[src/rtl/fifo_sync_prog.sv]
// Single-clock programmable FIFO with almost-empty/almost-full offsets,
// optional first-word-fall-through output, fill level and sticky error flags.
module fifo_sync_prog #(
    parameter int unsigned WIDTH       = 9,
    parameter int unsigned ADDR_WIDTH  = 8,
    parameter int unsigned FWFT        = 0,
    parameter int unsigned PAE_DEFAULT = 7,
    parameter int unsigned PAF_DEFAULT = 7
) (
    input  logic                  CLK,
    input  logic                  RS,
    input  logic [WIDTH-1:0]      D,
    input  logic                  WEN,
    input  logic                  REN,
    input  logic                  LD,
    input  logic                  OE,
    output logic [WIDTH-1:0]      Q,
    output logic                  EF,
    output logic                  FF,
    output logic                  PAE,
    output logic                  PAF,
    output logic [ADDR_WIDTH:0]   WCOUNT,
    output logic                  OVF,
    output logic                  UNF
);

    localparam int unsigned DEPTH = 1 << ADDR_WIDTH;
    localparam int unsigned PW    = ADDR_WIDTH + 1;

    logic [WIDTH-1:0]      mem [DEPTH];
    logic [PW-1:0]         wptr, rptr;
    logic [PW-1:0]         wptr_nx, rptr_nx, count_nx, paf_limit;
    logic [ADDR_WIDTH-1:0] empty_off, full_off;
    logic [ADDR_WIDTH-1:0] empty_off_nx, full_off_nx;
    logic                  sel;
    logic [WIDTH-1:0]      q_reg;
    logic                  q_from_reg;
    logic [WIDTH-1:0]      q_src;
    logic                  wr_ok, rd_ok, off_wr, off_rd;

    // Decode this cycle's operation; full/empty are judged on the current flags.
    always_comb begin
        wr_ok        = !WEN && LD && !FF;
        rd_ok        = !REN && LD && !EF;
        off_wr       = !WEN && !LD;
        off_rd       = !REN && WEN && !LD;
        wptr_nx      = wptr + PW'(wr_ok);
        rptr_nx      = rptr + PW'(rd_ok);
        empty_off_nx = (off_wr && !sel) ? D[ADDR_WIDTH-1:0] : empty_off;
        full_off_nx  = (off_wr &&  sel) ? D[ADDR_WIDTH-1:0] : full_off;
        count_nx     = wptr_nx - rptr_nx;
        paf_limit    = PW'(DEPTH) - PW'(full_off_nx);
    end

    always_ff @(posedge CLK) begin
        if (RS && wr_ok) begin
            mem[wptr[ADDR_WIDTH-1:0]] <= D;
        end
    end

    always_ff @(posedge CLK) begin
        if (!RS) begin
            wptr       <= '0;
            rptr       <= '0;
            q_reg      <= '0;
            q_from_reg <= 1'b0;
            EF         <= 1'b1;
            FF         <= 1'b0;
            PAE        <= 1'b1;
            PAF        <= 1'b0;
            OVF        <= 1'b0;
            UNF        <= 1'b0;
            empty_off  <= ADDR_WIDTH'(PAE_DEFAULT);
            full_off   <= ADDR_WIDTH'(PAF_DEFAULT);
            sel        <= 1'b0;
        end else begin
            wptr       <= wptr_nx;
            rptr       <= rptr_nx;
            empty_off  <= empty_off_nx;
            full_off   <= full_off_nx;
            EF         <= (count_nx == '0);
            FF         <= (count_nx == PW'(DEPTH));
            PAE        <= (count_nx <= PW'(empty_off_nx));
            PAF        <= (count_nx >= paf_limit);
            q_from_reg <= off_rd;
            if (!WEN && LD && FF) OVF <= 1'b1;
            if (!REN && LD && EF) UNF <= 1'b1;
            if (off_wr || off_rd) sel <= ~sel;
            if (off_rd) begin
                q_reg <= WIDTH'(sel ? full_off : empty_off);
            end else if (rd_ok && FWFT == 0) begin
                q_reg <= mem[rptr[ADDR_WIDTH-1:0]];
            end
        end
    end

    // FWFT shows the head word directly, except the cycle after an offset readback.
    always_comb begin
        q_src = q_reg;
        if (FWFT != 0 && !q_from_reg) begin
            q_src = EF ? '0 : mem[rptr[ADDR_WIDTH-1:0]];
        end
    end

    assign Q      = OE ? q_src : '0;
    assign WCOUNT = wptr - rptr;

endmodule

[config.mk]
export PLATFORM = ihp-sg13g2
export DESIGN_NAME = fifo_sync_prog
export DESIGN_NICKNAME = d
export VERILOG_FILES = /design/src/rtl/fifo_sync_prog.sv
export SDC_FILE = /design/constraint.sdc
export NUM_CORES = 2
export LEC_CHECK = 0
export BUFFER_PORTS_ARGS = -buffer_cell sg13g2_buf_4
export CAP_MARGIN = 10
export CELL_PAD_IN_SITES_DETAIL_PLACEMENT = 1
export CELL_PAD_IN_SITES_GLOBAL_PLACEMENT = 1
export CORE_MARGIN = 20
export CORE_UTILIZATION = 35
export DETAILED_ROUTE_END_ITERATION = 7
export PLACE_DENSITY = 0.54
export SYNTH_ARGS = -nofsm -noshare
export SYNTH_HDL_FRONTEND = slang
export SYNTH_SLANG_ARGS = --single-unit
[constraint.sdc]
create_clock -name CLK -period 4.55 [get_ports CLK]
set_input_delay 1.1375 -clock CLK [delete_from_list [all_inputs] [get_ports CLK]]
set_output_delay 1.1375 -clock CLK [all_outputs]
set_load 0.05 [all_outputs]
[ihp-sg13g2_excerpts/config.mk]
# Excerpt of ihp-sg13g2/config.mk
# The design's config.mk overrides what is set with ?=.
export DONT_USE_CELLS += \
sg13g2_lgcp_1 \
sg13g2_sighold \
sg13g2_slgcp_1 \
sg13g2_dfrbp_2
export CORE_MARGIN ?= 17.5
export PLACE_DENSITY ?= 0.65
export MIN_ROUTING_LAYER    ?= Metal2
export MAX_ROUTING_LAYER    ?= Metal5
[ihp-sg13g2_excerpts/tech.lef]
# Excerpt of ihp-sg13g2/lef/sg13g2_tech.lef
LAYER Metal1
  TYPE ROUTING ;
  DIRECTION HORIZONTAL ;
  PITCH 0.42 ;
  WIDTH 0.16 ;
END Metal1
LAYER Metal2
  TYPE ROUTING ;
  DIRECTION VERTICAL ;
  PITCH 0.48 ;
  WIDTH 0.20 ;
END Metal2
LAYER Metal3
  TYPE ROUTING ;
  DIRECTION HORIZONTAL ;
  PITCH 0.42 ;
  WIDTH 0.20 ;
END Metal3
LAYER Metal4
  TYPE ROUTING ;
  DIRECTION VERTICAL ;
  PITCH 0.48 ;
  WIDTH 0.20 ;
END Metal4
LAYER Metal5
  TYPE ROUTING ;
  DIRECTION HORIZONTAL ;
  PITCH 0.42 ;
  WIDTH 0.20 ;
END Metal5
# Excerpt of ihp-sg13g2/lef/sg13g2_stdcell.lef
SITE CoreSite
  CLASS CORE ;
  SIZE 0.48 BY 3.78 ;
END CoreSite
[ihp-sg13g2_excerpts/setRC.tcl]
# Excerpt of ihp-sg13g2/setRC.tcl
# Resistance in kohm and capacitance in pF, per um of wire. Final timing uses extracted values instead.
set_layer_rc -layer Metal2 -resistance 2.53519E-03 -capacitance 1.69121E-04
set_layer_rc -layer Metal3 -resistance 1.54329E-03 -capacitance 1.82832E-04
set_layer_rc -layer Metal4 -resistance 6.31424E-04 -capacitance 1.66454E-04
set_layer_rc -layer Metal5 -resistance 6.84051E-04 -capacitance 8.57431E-05
set_wire_rc -signal -resistance 2.07259E-03 -capacitance 1.73072E-04
set_wire_rc -clock -resistance 2.48603E-03 -capacitance 1.44812E-04
[ihp-sg13g2_excerpts/cells.lib]
/* Parts of the Liberty data used for synthesis and timing (excerpt, values as in the source). It
   holds, for a selection of cell families, the type with the most instances after synthesis. Some
   cells of the worst setup path after layout are included. Delay tables are given for some arcs of
   that path, cut to the rows and columns near its slews and loads. Where several tables fit an
   arc's edges, the slowest sets its delay; tables that set no delay on this path are left out. The
   other tables are samples, cut to their first index points. Other cells, attributes and tables are
   omitted. */
/* ihp-sg13g2/lib/sg13g2_stdcell_typ_1p20V_25C.lib */
library (sg13g2_stdcell_typ_1p20V_25C) {
  delay_model : table_lookup;
  capacitive_load_unit (1,pf);
  leakage_power_unit : "1pW";
  time_unit : "1ns";
  voltage_unit : "1V";
  nom_temperature : 25;
  nom_voltage : 1.2;
  operating_conditions (sg13g2_stdcell_typ_1p20V_25C) {
    process : 1;
    temperature : 25;
    voltage : 1.2;
  }
  power_lut_template (POWER_7x7ds1) {
    variable_1 : input_transition_time;
    variable_2 : total_output_net_capacitance;
  }
  lu_table_template (TIMING_DELAY_7x7ds1) {
    variable_1 : input_net_transition;
    variable_2 : total_output_net_capacitance;
  }
  power_lut_template (passive_POWER_7x1ds1) {
    variable_1 : input_transition_time;
  }
  cell (sg13g2_a21o_1) {
    area : 12.7008;
    pin (X) {
      direction : "output";
      function : "((A1*A2)+B1)";
      timing () {
        related_pin : "A2";
        timing_sense : positive_unate;
        timing_type : combinational;
        when : "!B1";
        cell_fall (TIMING_DELAY_7x7ds1) {
          index_1 ("0.174, 0.3294, 0.6408");
          index_2 ("0.001, 0.0234, 0.039");
          values ( \
            "0.153553, 0.220067, 0.256482", \
            "0.18601, 0.25557, 0.292401", \
            "0.229472, 0.306266, 0.343796" \
          );
        }
      }
    }
    pin (A1) {
      direction : "input";
      capacitance : 0.00271758;
    }
    pin (A2) {
      direction : "input";
      capacitance : 0.00280734;
    }
    pin (B1) {
      direction : "input";
      capacitance : 0.00263163;
    }
  }
  cell (sg13g2_buf_1) {
    area : 7.2576;
    cell_leakage_power : 110.317;
    pin (X) {
      direction : "output";
      function : "A";
    }
    pin (A) {
      direction : "input";
      capacitance : 0.00226339;
    }
  }
  cell (sg13g2_buf_4) {
    area : 14.5152;
    pin (X) {
      direction : "output";
      function : "A";
      timing () {
        related_pin : "A";
        timing_sense : positive_unate;
        timing_type : combinational;
        cell_rise (TIMING_DELAY_7x7ds1) {
          index_1 ("0.0966, 0.174, 0.3294, 0.6408");
          index_2 ("0.001, 0.0936");
          values ( \
            "0.112562, 0.189354", \
            "0.142069, 0.221334", \
            "0.186016, 0.270647", \
            "0.250398, 0.343617" \
          );
        }
      }
    }
    pin (A) {
      direction : "input";
      capacitance : 0.00370215;
    }
  }
  cell (sg13g2_dfrbpq_1) {
    area : 48.9888;
    cell_leakage_power : 510.516;
    pin (Q) {
      direction : "output";
      function : "IQ";
      timing () {
        related_pin : "CLK";
        timing_sense : non_unate;
        timing_type : rising_edge;
        cell_rise (TIMING_DELAY_7x7ds1) {
          index_1 ("0.0186, 0.0966");
          index_2 ("0.108, 0.18, 0.3");
          values ( \
            "0.456284, 0.655461, 0.98727", \
            "0.494267, 0.693571, 1.02603" \
          );
        }
      }
    }
    pin (CLK) {
      direction : "input";
      capacitance : 0.00276968;
      internal_power () {
        rise_power (passive_POWER_7x1ds1) {
          index_1 ("0.0186, 0.0966, 0.174");
          values ( \
            "0.0110468, 0.0106605, 0.0106869" \
          );
        }
      }
    }
    pin (D) {
      direction : "input";
      capacitance : 0.00141962;
    }
    pin (RESET_B) {
      direction : "input";
      capacitance : 0.00508666;
    }
    ff (IQ,IQN) {
      clear : "RESET_B'";
      clocked_on : "CLK";
      next_state : "D";
    }
  }
  cell (sg13g2_mux2_1) {
    area : 18.144;
    cell_leakage_power : 246.339;
    pin (X) {
      direction : "output";
      function : "(!S*A0)+(S*A1)";
      internal_power () {
        related_pin : "S";
        rise_power (POWER_7x7ds1) {
          index_1 ("0.0186, 0.0966, 0.174");
          index_2 ("0.001, 0.0234");
          values ( \
            "0.00907677, 0.00945737", \
            "0.00898543, 0.00934673", \
            "0.00895423, 0.00924473" \
          );
        }
      }
    }
    pin (A0) {
      direction : "input";
      capacitance : 0.00278055;
    }
    pin (A1) {
      direction : "input";
      capacitance : 0.00288461;
    }
    pin (S) {
      direction : "input";
      capacitance : 0.00505031;
    }
  }
  cell (sg13g2_nand2_1) {
    area : 7.2576;
    cell_leakage_power : 81.2456;
    pin (Y) {
      direction : "output";
      function : "!(A*B)";
      timing () {
        related_pin : "B";
        timing_sense : negative_unate;
        timing_type : combinational;
        cell_fall (TIMING_DELAY_7x7ds1) {
          index_1 ("0.0186, 0.0966, 0.174, 0.3294");
          index_2 ("0.001, 0.0234");
          values ( \
            "0.0350609, 0.128175", \
            "0.0596944, 0.16506", \
            "0.0739712, 0.196359", \
            "0.0923331, 0.247586" \
          );
        }
      }
    }
    pin (A) {
      direction : "input";
      capacitance : 0.00288593;
    }
    pin (B) {
      direction : "input";
      capacitance : 0.00297812;
    }
  }
  cell (sg13g2_nor3_1) {
    area : 9.072;
    pin (Y) {
      direction : "output";
      function : "!(A+B+C)";
      timing () {
        related_pin : "C";
        timing_sense : negative_unate;
        timing_type : combinational;
        cell_rise (TIMING_DELAY_7x7ds1) {
          index_1 ("0.0186, 0.0966, 0.174");
          index_2 ("0.001, 0.0234");
          values ( \
            "0.05497, 0.255903", \
            "0.079928, 0.28532", \
            "0.0963977, 0.315647" \
          );
        }
      }
    }
    pin (A) {
      direction : "input";
      capacitance : 0.00301098;
    }
    pin (B) {
      direction : "input";
      capacitance : 0.00302226;
    }
    pin (C) {
      direction : "input";
      capacitance : 0.00289876;
    }
  }
  cell (sg13g2_o21ai_1) {
    area : 9.072;
    cell_leakage_power : 126.64;
    pin (Y) {
      direction : "output";
      function : "!((A1+A2)*B1)";
      timing () {
        related_pin : "A2";
        timing_sense : negative_unate;
        timing_type : combinational;
        cell_rise (TIMING_DELAY_7x7ds1) {
          index_1 ("0.0186, 0.0966, 0.174, 0.3294");
          index_2 ("0.001, 0.0234");
          values ( \
            "0.0584838, 0.216364", \
            "0.0878974, 0.251992", \
            "0.108542, 0.286795", \
            "0.138326, 0.351492" \
          );
        }
      }
    }
    pin (A1) {
      direction : "input";
      capacitance : 0.00337155;
    }
    pin (A2) {
      direction : "input";
      capacitance : 0.0033406;
    }
    pin (B1) {
      direction : "input";
      capacitance : 0.00320963;
    }
  }
}
# [After elaboration in Yosys (flattened, before gate mapping)]
# Memories as Yosys holds them, arrays and structs flattened. A register that Yosys moved wholly into a read port is not among the register bits.
# Cells that the tools add are included.
[op_classes] bitwise=1 eq_ne=1 muxes=9 addsub=5 n_reduce_logical=21 order_cmp=2
[op_table] cell="8-bit two-way mux" n=4
[op_table] cell="9-bit two-way mux" n=3
[op_table] cell="9-bit by 1-bit adder with 9-bit output" n=2
[op_table] cell="9-bit subtractor" n=2
[op_table] cell="1-bit logical AND" n=12
[op_table] cell="9-bit == test (second input constant)" n=1
[op_table] cell="9-bit greater-or-equal comparator" n=1
[op_table] cell="9-bit by 8-bit less-or-equal comparator with 1-bit output" n=1
[op_table] cell="9-bit logical NOT" n=1
[op_table] cell="9-bit by 8-bit subtractor with 9-bit output (first input constant)" n=1
[op_table] cell="1-bit logical NOT" n=6
[op_table] cell="1-bit two-way mux" n=2
[op_table] cell="2-bit nonzero test" n=1
[op_table] cell="1-bit logical OR" n=1
[op_table] cell="1-bit inverter" n=1
[totals] out_inout_bits=24 memories=1 mem_bits_rw=2304 regBits=50 word_cells=52 input_bits=15
[memory_table] memory="mem" words=256 width=9 rd=1 rd_clocked_by_memory_dff=1 wr=1 line="30" text="logic [WIDTH-1:0] mem [DEPTH];"

# [Depth between registers and ports, before layout]
[depth] word_depth=6 depth_mapped=19 mapped_depth_nobuf=12

# [Least setup slack after synthesis]
# Ideal clock, no wire load.
[synth_path] path_kind="input to register" from="input WEN" to="register FF" slack_ns=1.448 cell_stages=17 n_path_buf=6 required_ns=4.432 arrival_ns=2.984 setup_ns=0.118 path_cell_list="buf_8 nand2b_1 buf_8 or4_1 buf_2 xor2_1 buf_2 a21o_1 o21ai_1 a221oi_1 buf_8 nand4_1 nand4_1 buf_4 xnor2_1 nor4_2 and3_1"
[synth_via] elab_chain_len=6
[synth_rtl] element="start: declaration" line="13" text="input logic WEN,"
[synth_rtl] element="1-bit logical NOT" line="43" text="wr_ok = !WEN && LD && !FF;"
[synth_rtl] element="1-bit logical AND (2 in a row)" line="43"
[synth_rtl] element="9-bit by 1-bit adder with 9-bit output" line="47" text="wptr_nx = wptr + PW'(wr_ok);"
[synth_rtl] element="9-bit subtractor" line="51" text="count_nx = wptr_nx - rptr_nx;"
[synth_rtl] element="9-bit == test" line="82" text="FF <= (count_nx == PW'(DEPTH));"
[synth_rtl] element="end signal: assignment" line="82"
[synth_rtl] element="end: declaration" line="19" text="output logic FF,"
# No other way between the ends.
# A chain may end at the register's enable or synchronous reset.

# [Final worst setup path]
[layout_path] from="register rptr[2]" to="output WCOUNT[8]"
[layout_via] elab_chain_len=1
[layout_rtl] element="start: declaration" line="31" text="logic [PW-1:0] wptr, rptr;"
[layout_rtl] element="start signal: assignment" line="78" text="rptr <= rptr_nx;"
[layout_rtl] element="9-bit subtractor" line="106" text="assign WCOUNT = wptr - rptr;"
[layout_rtl] element="end: declaration" line="22" text="output logic [ADDR_WIDTH:0] WCOUNT,"
# No other way between the ends.

# [The excerpt's cells in the synthesized netlist]
[synth_cells_by_type] cell="dfrbpq_1" n=2354 area_um2=115319.6
[synth_cells_by_type] cell="mux2_1" n=1836 area_um2=33312.4
[synth_cells_by_type] cell="nand2_1" n=824 area_um2=5980.3
[synth_cells_by_type] cell="buf_1" n=706 area_um2=5123.9
[synth_cells_by_type] cell="o21ai_1" n=556 area_um2=5044.0
[synth_cells_by_type] cell="nor3_1" n=36 area_um2=326.6
[synth_cells_by_type] cell="buf_4" n=17 area_um2=246.8
[synth_cells_by_type] cell="a21o_1" n=13 area_um2=165.1
[synth_cells_by_type] cell="other types (32)" n=1297 area_um2=33956.3
[synth_cells_by_type] cell="total" n=7639 area_um2=199474.9

# [Cell delays on the worst setup path of the routed design]
# Loads are pin plus wire capacitance. Wire resistance can move a delay away from a plain table lookup.
[layout_path_start] path_kind="register to output" launch_clock_arrival_ns=0.5012
[layout_arcs] cell="dfrbpq_1" pins="CLK to Q" edges="rise to rise" wire_delay_in_ns=0.0000 input_transition_ns=0.0252 output_load_pF=0.1422 cell_delay_ns=0.5444 t_out_ns=1.0456
[layout_arcs] cell="buf_2" pins="A to X" edges="rise to rise" wire_delay_in_ns=0.0110 input_transition_ns=0.5766 output_load_pF=0.0860 cell_delay_ns=0.3281 t_out_ns=1.3847
[layout_arcs] cell="nor2_1" pins="A to Y" edges="rise to fall" wire_delay_in_ns=0.0022 input_transition_ns=0.1838 output_load_pF=0.0124 cell_delay_ns=0.1159 t_out_ns=1.5028
[layout_arcs] cell="nor3_1" pins="C to Y" edges="fall to rise" wire_delay_in_ns=0.0001 input_transition_ns=0.0789 output_load_pF=0.0040 cell_delay_ns=0.1019 t_out_ns=1.6048
[layout_arcs] cell="o21ai_1" pins="A2 to Y" edges="rise to fall" wire_delay_in_ns=0.0000 input_transition_ns=0.1115 output_load_pF=0.0209 cell_delay_ns=0.1616 t_out_ns=1.7664
[layout_arcs] cell="a21o_1" pins="A2 to X" edges="fall to fall" wire_delay_in_ns=0.0004 input_transition_ns=0.2168 output_load_pF=0.0104 cell_delay_ns=0.1906 t_out_ns=1.9574
[layout_arcs] cell="a21oi_1" pins="A2 to Y" edges="fall to rise" wire_delay_in_ns=0.0001 input_transition_ns=0.0596 output_load_pF=0.0045 cell_delay_ns=0.0906 t_out_ns=2.0481
[layout_arcs] cell="o21ai_1" pins="A2 to Y" edges="rise to fall" wire_delay_in_ns=0.0000 input_transition_ns=0.0745 output_load_pF=0.0146 cell_delay_ns=0.1185 t_out_ns=2.1666
[layout_arcs] cell="o21ai_1" pins="A2 to Y" edges="fall to rise" wire_delay_in_ns=0.0001 input_transition_ns=0.1059 output_load_pF=0.0056 cell_delay_ns=0.1243 t_out_ns=2.2910
[layout_arcs] cell="nand2_1" pins="B to Y" edges="rise to fall" wire_delay_in_ns=0.0001 input_transition_ns=0.1098 output_load_pF=0.0184 cell_delay_ns=0.1462 t_out_ns=2.4373
[layout_arcs] cell="o21ai_1" pins="A2 to Y" edges="fall to rise" wire_delay_in_ns=0.0004 input_transition_ns=0.1216 output_load_pF=0.0058 cell_delay_ns=0.1310 t_out_ns=2.5687
[layout_arcs] cell="xnor2_1" pins="B to Y" edges="rise to rise" wire_delay_in_ns=0.0000 input_transition_ns=0.1043 output_load_pF=0.0211 cell_delay_ns=0.2046 t_out_ns=2.7734
[layout_arcs] cell="buf_4" pins="A to X" edges="rise to rise" wire_delay_in_ns=0.0008 input_transition_ns=0.2021 output_load_pF=0.0555 cell_delay_ns=0.1964 t_out_ns=2.9705
[layout_capture] arrival_ns=2.9718 required_ns=3.4125 slack_ns=0.4407

==> impl_metrics.csv <==
group,metric,value,unit
placement,post-dp-hpwl,356000,um
routing,vias,65300,
global_routing,antenna_found_initial,10,
worst_setup_path,cp_cell_sequence,"buf_2, nor2_1, nor3_1, o21ai_1, a21o_1, a21oi_1, o21ai_1, o21ai_1, nand2_1, o21ai_1, xnor2_1, buf_4",
power,p_leak,21400,nW
sta,slew_viol_final,0,
yosys,synth.avg_cell_area,26.1,um^2
yosys,yosys.area.top_type_share,57.8,%
global_routing,gr-total-overflow,0,
finish,layout-drive-gt1-share,5.18,%
worst_setup_path,worstPathRequired,3410,ps
routing,drc,0,
finish,fill_cells,35200,
placement,dp_slack,257,ps
global_routing,grt_pass1_wl,662000,um
global_routing,grt_use_total,9.24,%
finish,largest_register_ffs,2304,
clock_tree,clk_latency,510,ps
routing,drtAntennaViolNets,0,
yosys,ys_ff_latch,2354,
floorplan,core_area,0.568,mm^2
routing,wl_per_cell,44.0,um
floorplan,pin_count,39,
clock_tree,post-cts-setup-buffers,0,
worst_setup_path,cp-start-kind,"flop",
power,p_per_area,207,mW/mm^2
yosys,synth_cell_type_count,40,
finish,ff_latch_area,0.115,mm^2
clock_tree,root_buffer,"buf_16",
sta,fmax,243,MHz
sta,post-route-min-period,4110,ps
outcome,violations,"fanout limit",
yosys,syn_inst,7639,
worst_setup_path,crit_type,"flop to primary output",
yosys,synth_area_leaders,"dfrbpq_1 (58%), mux2_1 (17%), mux4_1 (14%)",
sta,relSlewSlack,43.3,%
sta,worstMarginPinSlew,1420,ps
clock_tree,ctsHoldBuffers,0,
sta,setup_tns,0,ps
worst_setup_path,cpPeakStageDelay,540,ps
yosys,yosysTopAreaCell,"dfrbpq_1",
sta,skew,22.7,ps
sta,hold_violations,0,
worst_setup_path,cpMaxStageDelayCell,"dfrbpq_1",
yosys,synth_top_flop_cell,"dfrbpq_1",
worst_setup_path,worstPathArrival,2970,ps
sta,worst_slack,441,ps
worst_setup_path,path_max_fanout,8,
floorplan,die-area,0.632,mm^2
yosys,yosysWarningCount,1,
finish,multi_input_area,0.0770,mm^2
floorplan,chipWidth,795,um
sta,fin_crit_sh,90.3,%
placement,io_buffer_count,38,
clock_tree,htree_levels,6,
global_routing,grt_max_degree,17,
worst_setup_path,rr_worst_depth,14,
global_routing,grt_pass1_vias,73700,
finish,area.growth.synth_to_final,18.2,%
finish,mostFrequentLayoutCells,"dfrbpq_1 (2354), tiehi (2354), mux2_1 (1836)",
sta,drv_fanout,5,
clock_tree,cts_buffer_depth,4,
outcome,status,"complete, but fails checks",
clock_tree,numCtsBuffers,364,
worst_setup_path,crit_top_cell,"o21ai_1",
floorplan,start_util,35.1,%
run,maxCapViolCount,0,
clock_tree,clock-sinks,2354,
clock_tree,cts_resized,0,
floorplan,fp.dieH,795,um
hold_path,hold_depth,2,
clock_tree,clk_pin_slew,30,ps
hold_path,hold_path.class,"flop to flop",
yosys,syn_area,0.199,mm^2
yosys,yosysSeqAreaShare,57.8,%
routing,routed_wl,467000,um
power,ir_worst_vdd,8220,uV
sta,setup_viol,0,
routing,drt_iter0_drc,2566,
clock_tree,cts_tree,"done",
floorplan,taps,0,
sta,rsz0062_at_grt,"no",
floorplan,rows,199,
finish,nNetsFinal,10600,
routing,dr.pass1.iters,5,
worst_setup_path,cp-end-kind,"primary output",
placement,gp_congestion,0.456,
routing,via_per_inst,6.15,
==> Yosys cell counts, types with 3 or more instances <==
cell type,number
a21o_1,13
a21oi_1,61
a221oi_1,25
a22oi_1,6
and2_1,50
and3_1,3
and3_2,4
and4_1,3
buf_1,706
buf_2,135
buf_4,17
buf_8,15
dfrbpq_1,2354
inv_1,19
mux2_1,1836
mux4_1,742
nand2_1,824
nand2b_1,20
nand3_1,21
nand4_1,8
nor2_1,81
nor2b_1,9
nor3_1,36
nor3_2,3
nor4_1,4
nor4_2,4
o21ai_1,556
or2_1,14
or3_1,3
or4_1,4
xnor2_1,35
xor2_1,15
==> cell families (layout without fill, tap and decap cells) <==
family,Yosys count,after routing,synth area share [%]
other,1,2355,0.00364
xor gates and xnor gates,50,50,0.364
AOI/OAI and AO/OA,661,661,3.10
muxes,2578,2578,30.9
DFF,2354,2354,57.8
buffers and inverters,895,1508,3.57
and+or+nand+nor,1100,1100,4.28
==> per-stage QoR <==
| stage | cells | hold WS (ps) | instance area, um^2 | util [%] | power [mW] |
|---|---|---|---|---|---|
| 3_5_place_dp | 10200 | 276 | 218000 | 38.4 | 29.9 |
| 2_1_floorplan | 9992 | 262 | 217000 | - | 29.4 |
| 5_1_grt | 10600 | 290 | 236000 | 41.5 | 49.9 |
| 3_3_place_gp | 10200 | 270 | 218000 | 38.4 | 29.9 |
| 6_report | 10600 | 281 | 236000 | 41.5 | 48.8 |
| 4_1_cts | 10600 | 283 | 236000 | 41.5 | 49.0 |
==> worst max-delay path, delay by kind of cell, from the launching register on <==
kind | cells | cell delay (ps)
AOI/OAI and AO/OA | 6 | 810
buffers and inverters | 2 | 530
DFF | 1 | 540
xor gates and xnor gates | 1 | 200
and+or+nand+nor | 3 | 370
==> metal layers <==
metal / routed length [um] / global-route usage [%] / vias up / share of wire [%]
Metal3: 227000 / 16.4 / 416 / 49
Metal4: 3330 / 0.0685 / 12 / 0.71
Metal5: 582 / 0.0369 / - / 0.12
Metal2: 236000 / 20.7 / 30900 / 51
Metal1: - / - / 33900 / -
==> power by group <==
group          switching (mW)  internal [mW]
Combinational           0.942          0.497
Sequential             0.0543           28.2
Clock                    6.66           12.4
Total                    7.65           41.1
==> final cells by class <==
type / count / area share (%)
diodes: 1 / 0.00231
clock buffers: 390 / 7.50
inverters: 21 / 0.0500
multi-input cells: 4389 / 32.7
flip-flops and latches: 2354 / 48.9
tie cells: 2354 / 7.24
repair buffers: 1097 / 3.63
==> path summary, 6_finish.rpt <==
check,startpoint,to,slack (ps)
min reg2reg,mem[1][0]$_DFFE_PP_,mem[1][0]$_DFFE_PP_,280
max reg2reg,rptr[0]$_SDFF_PN0_,q_reg[4]$_SDFFE_PN0P_,910
max,rptr[2]$_SDFF_PN0_,WCOUNT[8],440
min,mem[1][0]$_DFFE_PP_,mem[1][0]$_DFFE_PP_,280
No activity file was read; power rests on OpenSTA's default activity.
